File: config.mk
export PLATFORM = ihp-sg13g2
export DESIGN_NAME = mips_run_monitor
export DESIGN_NICKNAME = d
export VERILOG_FILES = /design/src/rtl/mips_run_monitor.sv
export SDC_FILE = /design/constraint.sdc
export NUM_CORES = 1
export LEC_CHECK = 0
export ABC_AREA = 1
export BUFFER_PORTS_ARGS = -buffer_cell sg13g2_buf_2
export CORE_MARGIN = 35
export CORE_UTILIZATION = 52
export CTS_BUF_LIST = sg13g2_buf_4
export DETAILED_ROUTE_END_ITERATION = 8
export GPL_TIMING_DRIVEN = 1
export HOLD_SLACK_MARGIN = 0.06
export PLACE_DENSITY = 0.91
export REMOVE_ABC_BUFFERS = 1
export SETUP_SLACK_MARGIN = 0.1
export SLEW_MARGIN = 15
export SYNTH_ARGS = -nofsm -noshare
export SYNTH_HDL_FRONTEND = slang
export SYNTH_SLANG_ARGS = --single-unit
File: constraint.sdc
create_clock -name clk -period 2.35 [get_ports clk]
set_clock_uncertainty 0.2 [all_clocks]
set_input_delay 0.235 -clock clk [delete_from_list [all_inputs] [get_ports clk]]
set_output_delay 0.235 -clock clk [all_outputs]
set_load 0.005 [all_outputs]
File: src/rtl/mips_run_monitor.sv
// Run monitor for a MIPS core: lets the CPU run until it reaches END_PC or the cycle limit
// expires, then freezes it and streams a window of data memory out over a valid/ready port.
module mips_run_monitor #(
  parameter int unsigned ADDR_W     = 32,
  parameter int unsigned DATA_W     = 32,
  parameter logic [31:0] END_PC     = 32'h9C,
  parameter int unsigned DUMP_BASE  = 50,
  parameter int unsigned DUMP_COUNT = 21,
  parameter int unsigned SETTLE     = 1,
  parameter int unsigned MAX_CYCLES = 4096
) (
  input  logic              clk,
  input  logic              reset,
  input  logic [ADDR_W-1:0] pc_i,
  output logic              halt,
  output logic [ADDR_W-1:0] dmem_raddr,
  input  logic [DATA_W-1:0] dmem_rdata,
  output logic              dump_valid,
  input  logic              dump_ready,
  output logic [DATA_W-1:0] dump_data,
  output logic [9:0]        dump_index,
  output logic              done,
  output logic              timeout,
  output logic [31:0]       cycle_count
);

  typedef enum logic [2:0] {
    StRun,
    StSettle,
    StDump,
    StDone,
    StTimeout
  } state_e;

  localparam logic [ADDR_W-1:0] EndPc      = ADDR_W'(END_PC);
  localparam logic [ADDR_W-1:0] BaseAddr   = ADDR_W'(DUMP_BASE);
  localparam logic [9:0]        LastIdx    = (DUMP_COUNT == 0) ? 10'd0 : 10'(DUMP_COUNT - 1);
  localparam logic [3:0]        SettleInit = 4'(SETTLE);
  localparam logic [31:0]       TimeoutAt  = 32'(MAX_CYCLES - 1);
  localparam bit                HasTimeout = (MAX_CYCLES != 0);
  localparam bit                HasDump    = (DUMP_COUNT != 0);
  localparam bit                HasSettle  = (SETTLE != 0);

  state_e              r_state;
  logic [3:0]          r_settle;
  logic [9:0]          r_idx;
  logic                r_halt;
  logic                r_valid;
  logic [DATA_W-1:0]   r_data;
  logic                r_done;
  logic                r_timeout;
  logic [31:0]         r_cycle;

  logic                w_pc_hit;
  logic                w_limit;

  // pc_i only matters while the CPU is running
  assign w_pc_hit = (r_state == StRun) && (pc_i == EndPc);
  assign w_limit  = HasTimeout && (r_cycle == TimeoutAt);

  // Control FSM with all outputs registered; reset discards any dump in flight
  always_ff @(posedge clk) begin
    if (reset) begin
      r_state   <= StRun;
      r_settle  <= '0;
      r_idx     <= '0;
      r_halt    <= 1'b0;
      r_valid   <= 1'b0;
      r_data    <= '0;
      r_done    <= 1'b0;
      r_timeout <= 1'b0;
      r_cycle   <= '0;
    end else begin
      case (r_state)
        StRun: begin
          // A PC match takes priority over the cycle limit
          if (w_pc_hit) begin
            r_halt <= 1'b1;
            if (HasSettle) begin
              r_state  <= StSettle;
              r_settle <= SettleInit;
            end else if (HasDump) begin
              r_state <= StDump;
            end else begin
              r_state <= StDone;
              r_done  <= 1'b1;
            end
          end else if (w_limit) begin
            r_state   <= StTimeout;
            r_timeout <= 1'b1;
            r_halt    <= 1'b1;
          end else if (r_cycle != 32'hFFFF_FFFF) begin
            r_cycle <= r_cycle + 32'd1;
          end
        end
        StSettle: begin
          if (r_settle == 4'd1) begin
            if (HasDump) begin
              r_state <= StDump;
            end else begin
              r_state <= StDone;
              r_done  <= 1'b1;
            end
          end else begin
            r_settle <= r_settle - 4'd1;
          end
        end
        StDump: begin
          // valid low means the word at the current index is being fetched this cycle
          if (!r_valid) begin
            r_data  <= dmem_rdata;
            r_valid <= 1'b1;
          end else if (dump_ready) begin
            r_valid <= 1'b0;
            if (r_idx == LastIdx) begin
              r_state <= StDone;
              r_done  <= 1'b1;
            end else begin
              r_idx <= r_idx + 10'd1;
            end
          end
        end
        StDone, StTimeout: begin
          // terminal until reset
        end
        default: r_state <= StRun;
      endcase
    end
  end

  assign halt        = r_halt;
  assign dmem_raddr  = BaseAddr + ADDR_W'(r_idx);
  assign dump_valid  = r_valid;
  assign dump_data   = r_data;
  assign dump_index  = r_idx;
  assign done        = r_done;
  assign timeout     = r_timeout;
  assign cycle_count = r_cycle;

endmodule
After elaboration in Yosys (flattened, before gate mapping)
Index checks and enable logic that the tools add are counted.

word-level totals
  bits in registers = 85
  bits of input ports = 67
  output and inout port bits = 110
  logic and storage cells = 61

operators by class
  $add $sub $neg = 4
  equal/unequal tests = 16
  muxes and demuxes = 14
  bitwise logic cells = 5
  reductions and logical operators = 13

operators by type and width
  operator                                          count
  adder 32 x 1 -> 32 bit, second input constant     1
  == test 32 x 12 -> 1 bit, second input constant   1
  == test 32 x 8 -> 1 bit, second input constant    1
  != test 32 bit, second input constant             1
  two-way mux 3 bit                                 6
  != test 2 bit, second input constant              6
  case mux 3 bit (4 select lines)                   1
  AND reduction 4 bit                               3
  adder 6 x 10 -> 11 bit, first input constant      1
  adder 10 x 1 -> 10 bit, second input constant     1
  == test 10 x 5 -> 1 bit, second input constant    1
  two-way mux 4 bit                                 2
  case mux 4 bit (2 select lines)                   1
  == test 3 x 2 -> 1 bit, second input constant     2
  AND reduction 3 bit                               2
  AND reduction 6 bit                               1
  inverter 1 bit                                    5
  == test 4 x 1 -> 1 bit, second input constant     1
  two-way mux 1 bit                                 4
  AND reduction 2 bit                               2
  nonzero test 2 bit                                2
  subtractor 4 x 1 -> 4 bit, second input constant  1
  == test 3 x 1 -> 1 bit, second input constant     1
  == test 3 bit, second input constant              1
  4 further kinds                                   4

Logic depth before layout (Yosys ltp)
  depth in word-level cells = 5
  gate-level depth with buffers = 15
  gate-level depth less buffers = 15

Worst setup path after synthesis
No wires, ideal clock.

  path kind = register -> register
  start point = register r_cycle[0], in the netlist cycle_count[0]
  end point = register r_cycle[21], in the netlist cycle_count[21]
  setup time = 118 ps
  arrival = 1811 ps
  data required time = 2032 ps
  path slack = 222 ps
  cell stages (with the launch flop) = 15
  path buffers = 2
  clock period less this slack = 2128 ps
  cell sequence = dfrbpq_1 -> nand2_2 -> nor3_2 -> nand4_1 -> nor3_2 -> nand4_1 -> nor3_2 -> nand4_1 -> nor3_2 -> nand4_1 -> buf_4 -> nand2_2 -> buf_8 -> nand2_1 -> nor2b_1

on the way
  longest elaborated chain between the ends = 3
  elaborated cells between the ends (all ways) = 5
  those cells by class = add/sub (1); eq/ne (2); bitwise (1); reduce/logical (1)

ends and longest elaborated chain
  element                                                                         line  source
  start, declared                                                                 52    logic [31:0] r_cycle;
  start signal, assigned                                                          93    r_cycle <= r_cycle + 32'd1;
  parallel branches: the longest is 3 deep, another holds adder 32 x 1 -> 32 bit  -

Several ways; the timed one is not identified.
A chain may end at the register's enable or synchronous reset.

Worst setup path after layout
  start point = register r_cycle[0], in the netlist cycle_count[0]
  end point = register r_cycle[8], in the netlist cycle_count[8]

Same word-level chain as after synthesis.

==> results.cfg <==
[floorplanning]
fp.dieH_um = 196.1
tap_cells = 0
num_rows = 32
core_area_um2 = 15210
initial_core_util_pct = 54.34
dieArea_um2 = 38450
num_io_pins = 177
dieWidth_um = 196.1

[placement]
routabilityCongestion = 0.6301
dpl.hpwl_um = 18910
io_buffer_count = 155
dp_slack_ns = -0.04298

[route]
viasPerCell = 5.460
num_vias = 5149
avgRoutedWirePerCell_um = 27.32
drtAntennaViolNets = 0
firstDrtPassIters = 4
finalWirelength_um = 25760
drc = 0
drt_iter0_markers = 457

[synthesis]
ys_seq_elements = 85
synth_area_um2 = 8266
syn_area_per_cell_um2 = 14.20
synth_cell_types = 25
ys_warn_count = 1
ys_seq_area_share_pct = 50.37
synth_cells = 582

[status]
violations = fanout limit, setup timing
status = finished, violations left

[sta]
worst_pin_slew_ns = 0.2276
finalCriticalPeriod_ns = 2.531
clock.fmax_ghz = 0.3952
drv_slew = 0
fin_crit_sh_pct = 107.7
fin_setup_tns_ns = -1.559
rsz0062_at_grt = true
finalHoldViolCount = 0
fin_ws_ns = -0.1806
relSlewSlack_pct = 90.92
setup_viol = 25
drv_fanout = 1

[clock_tree]
cts_buffers = 17
cts_sinks = 85
h-tree-depth = 4
cts_tree = built
clk_latency_ns = 0.29
cts_root_buffer = buf_4
cts_buffer_depth = 2
clkTransAtPathRegs_ns = 0.05

[cells_and_area]
synthToLayoutAreaGrowth_pct = 43.26
antenna_cells = 0
mostFrequentLayoutCells = buf_2, inv_1, tiehi
fin_nets = 1001
layout-drive-gt1-share_pct = 25.13
final_common_cell = buf_2

[critical_path]
endpoint_kind = flop
crit_type = reg -> reg
worstRegToRegCells = 26
cp_max_fo = 3
timing.rr.end = cycle_count[8]
worst-r2r-setup-slack_ns = -0.18
cp-start-kind = flop
cp.required_ns = 2.32
cp.arrival_ns = 2.50
critPathLaunch = cycle_count[0]
rr_startpoint = cycle_count[0]

[pwr]
ir_drop_v = 0.004528
p_leak_nw = 294.0
p_per_area_nw_per_um2 = 323.7

[min_path]
min_path_type = reg -> reg
hold_depth = 2
holdCritStartpoint = dump_data[7]
whs_endpoint = dump_data[7]

[run]
cap_viol_max_count = 0

[global_route]
track_usage_pct = 7.932
grt_pass1_vias = 4655
grt_max_degree = 17
grtUsagemetal2_pct = 21.76
overflow = 0
gr-usage-metal3_pct = 10.90
grt.busiest_layer = Metal2
use_metal4_pct = 0.1893
grt_pass1_wl_um = 34550
antenna_found_initial = 0
[cell usage after synthesis]
| cell type | n | area share, % |
|---|---|---|
| nor2b_1 | 14 | 1.5 |
| o21ai_1 | 40 | 4.4 |
| and2_1 | 4 | 0.44 |
| tiehi | 1 | 0.088 |
| a21oi_1 | 66 | 7.2 |
| nand4_1 | 9 | 1.2 |
| nor3_1 | 14 | 1.5 |
| xnor2_1 | 15 | 2.6 |
| buf_1 | 41 | 3.6 |
| or2_1 | 1 | 0.11 |
| buf_2 | 1 | 0.11 |
| buf_4 | 3 | 0.53 |
| buf_8 | 1 | 0.29 |
| nand3_1 | 32 | 3.5 |
| nor2_1 | 63 | 5.5 |
| nor2_2 | 1 | 0.13 |
| nand2b_1 | 10 | 1.1 |
| inv_1 | 87 | 5.7 |
| nand2_1 | 65 | 5.7 |
| xor2_1 | 3 | 0.53 |
| dfrbpq_1 | 85 | 50 |
| nor3_2 | 5 | 0.99 |
| tielo | 1 | 0.088 |
| nor4_1 | 13 | 1.7 |
| nand2_2 | 7 | 0.92 |
[how the worst max path moves through the flow]
stage	to
6_report	cycle_count[8]
5_1_grt	cycle_count[8]
3_3_place_gp	cycle_count[16]
2_1_floorplan	cycle_count[12]
4_1_cts	cycle_count[18]
3_5_place_dp	cycle_count[2]
[through the flow]
step / hold slack (ns) / std cells / util (%) / total power, mW / area (um^2)
detailed placement: 0.07915 / 834 / 68.00 / 3.096 / 10340
finish: 0.09014 / 943 / 77.85 / 3.833 / 11840
global route: 0.1027 / 943 / 77.85 / 3.994 / 11840
floorplan: 0.06808 / 640 / - / 2.717 / 8647
global placement: 0.07372 / 834 / 68.00 / 3.052 / 10340
CTS: 0.09241 / 920 / 74.89 / 3.736 / 11390
[critical path, stage by stage, from the launching register on]
cell	delay, ns
dfrbpq_2	0.21
nand2_2	0.07
nor3_2	0.14
nand4_1	0.16
buf_1	0.12
buf_1	0.07
buf_1	0.06
buf_1	0.06
buf_1	0.06
buf_1	0.06
buf_1	0.07
buf_1	0.06
buf_1	0.06
buf_1	0.07
buf_1	0.07
buf_1	0.07
buf_1	0.06
buf_1	0.07
buf_1	0.06
buf_1	0.06
buf_1	0.06
buf_1	0.06
buf_2	0.08
nor3_2	0.11
nand2_2	0.09
nand2_2	0.04
and2_1	0.09
[kinds of logic after synthesis]
family	share of synthesized area (%)
AO/OA/AOI/OAI	11.63
XOR/XNOR	3.161
buffers and inverters	10.25
flip-flops	50.37
other	0.1756
AND/OR/NAND/NOR	24.41
[where the power goes]
| part | internal (mW) | switching [mW] |
|---|---|---|
| Sequential | 2.26 | 0.0937 |
| Clock | 0.278 | 0.339 |
| Combinational | 0.374 | 0.484 |
| Total | 2.92 | 0.918 |
[sequential cells by signal, indices dropped and copies added, names as in the netlist]
signal	cells
cycle_count	32
done	1
dump_data	32
dump_index	10
dump_valid	1
halt	1
r_settle	4
r_state	3
timeout	1
[layer usage]
metal	vias up	routed length (um)
Metal1	2518	-
Metal3	276	9857
Metal5	-	28
Metal4	4	1720
Metal2	2351	14160
[layout make-up]
cell class	instances	area, um^2
Tie cell	106	769.3
Inverter	87	473.6
Fill cell	641	3369
Multi-Input combinational cell	362	3366
Clock inverter	11	59.88
Timing Repair Buffer	275	2758
Sequential cell	85	4169
Clock buffer	17	246.8
[what timing repair did]
item,CTS,global route
pin swaps,2,14
resized for setup,5,57
hold buffers,34,0
setup endpoints to repair,29,35
endpoints found under the hold margin,39,0
setup buffers,24,23
Note: power is estimated with default switching activity, not from simulation.
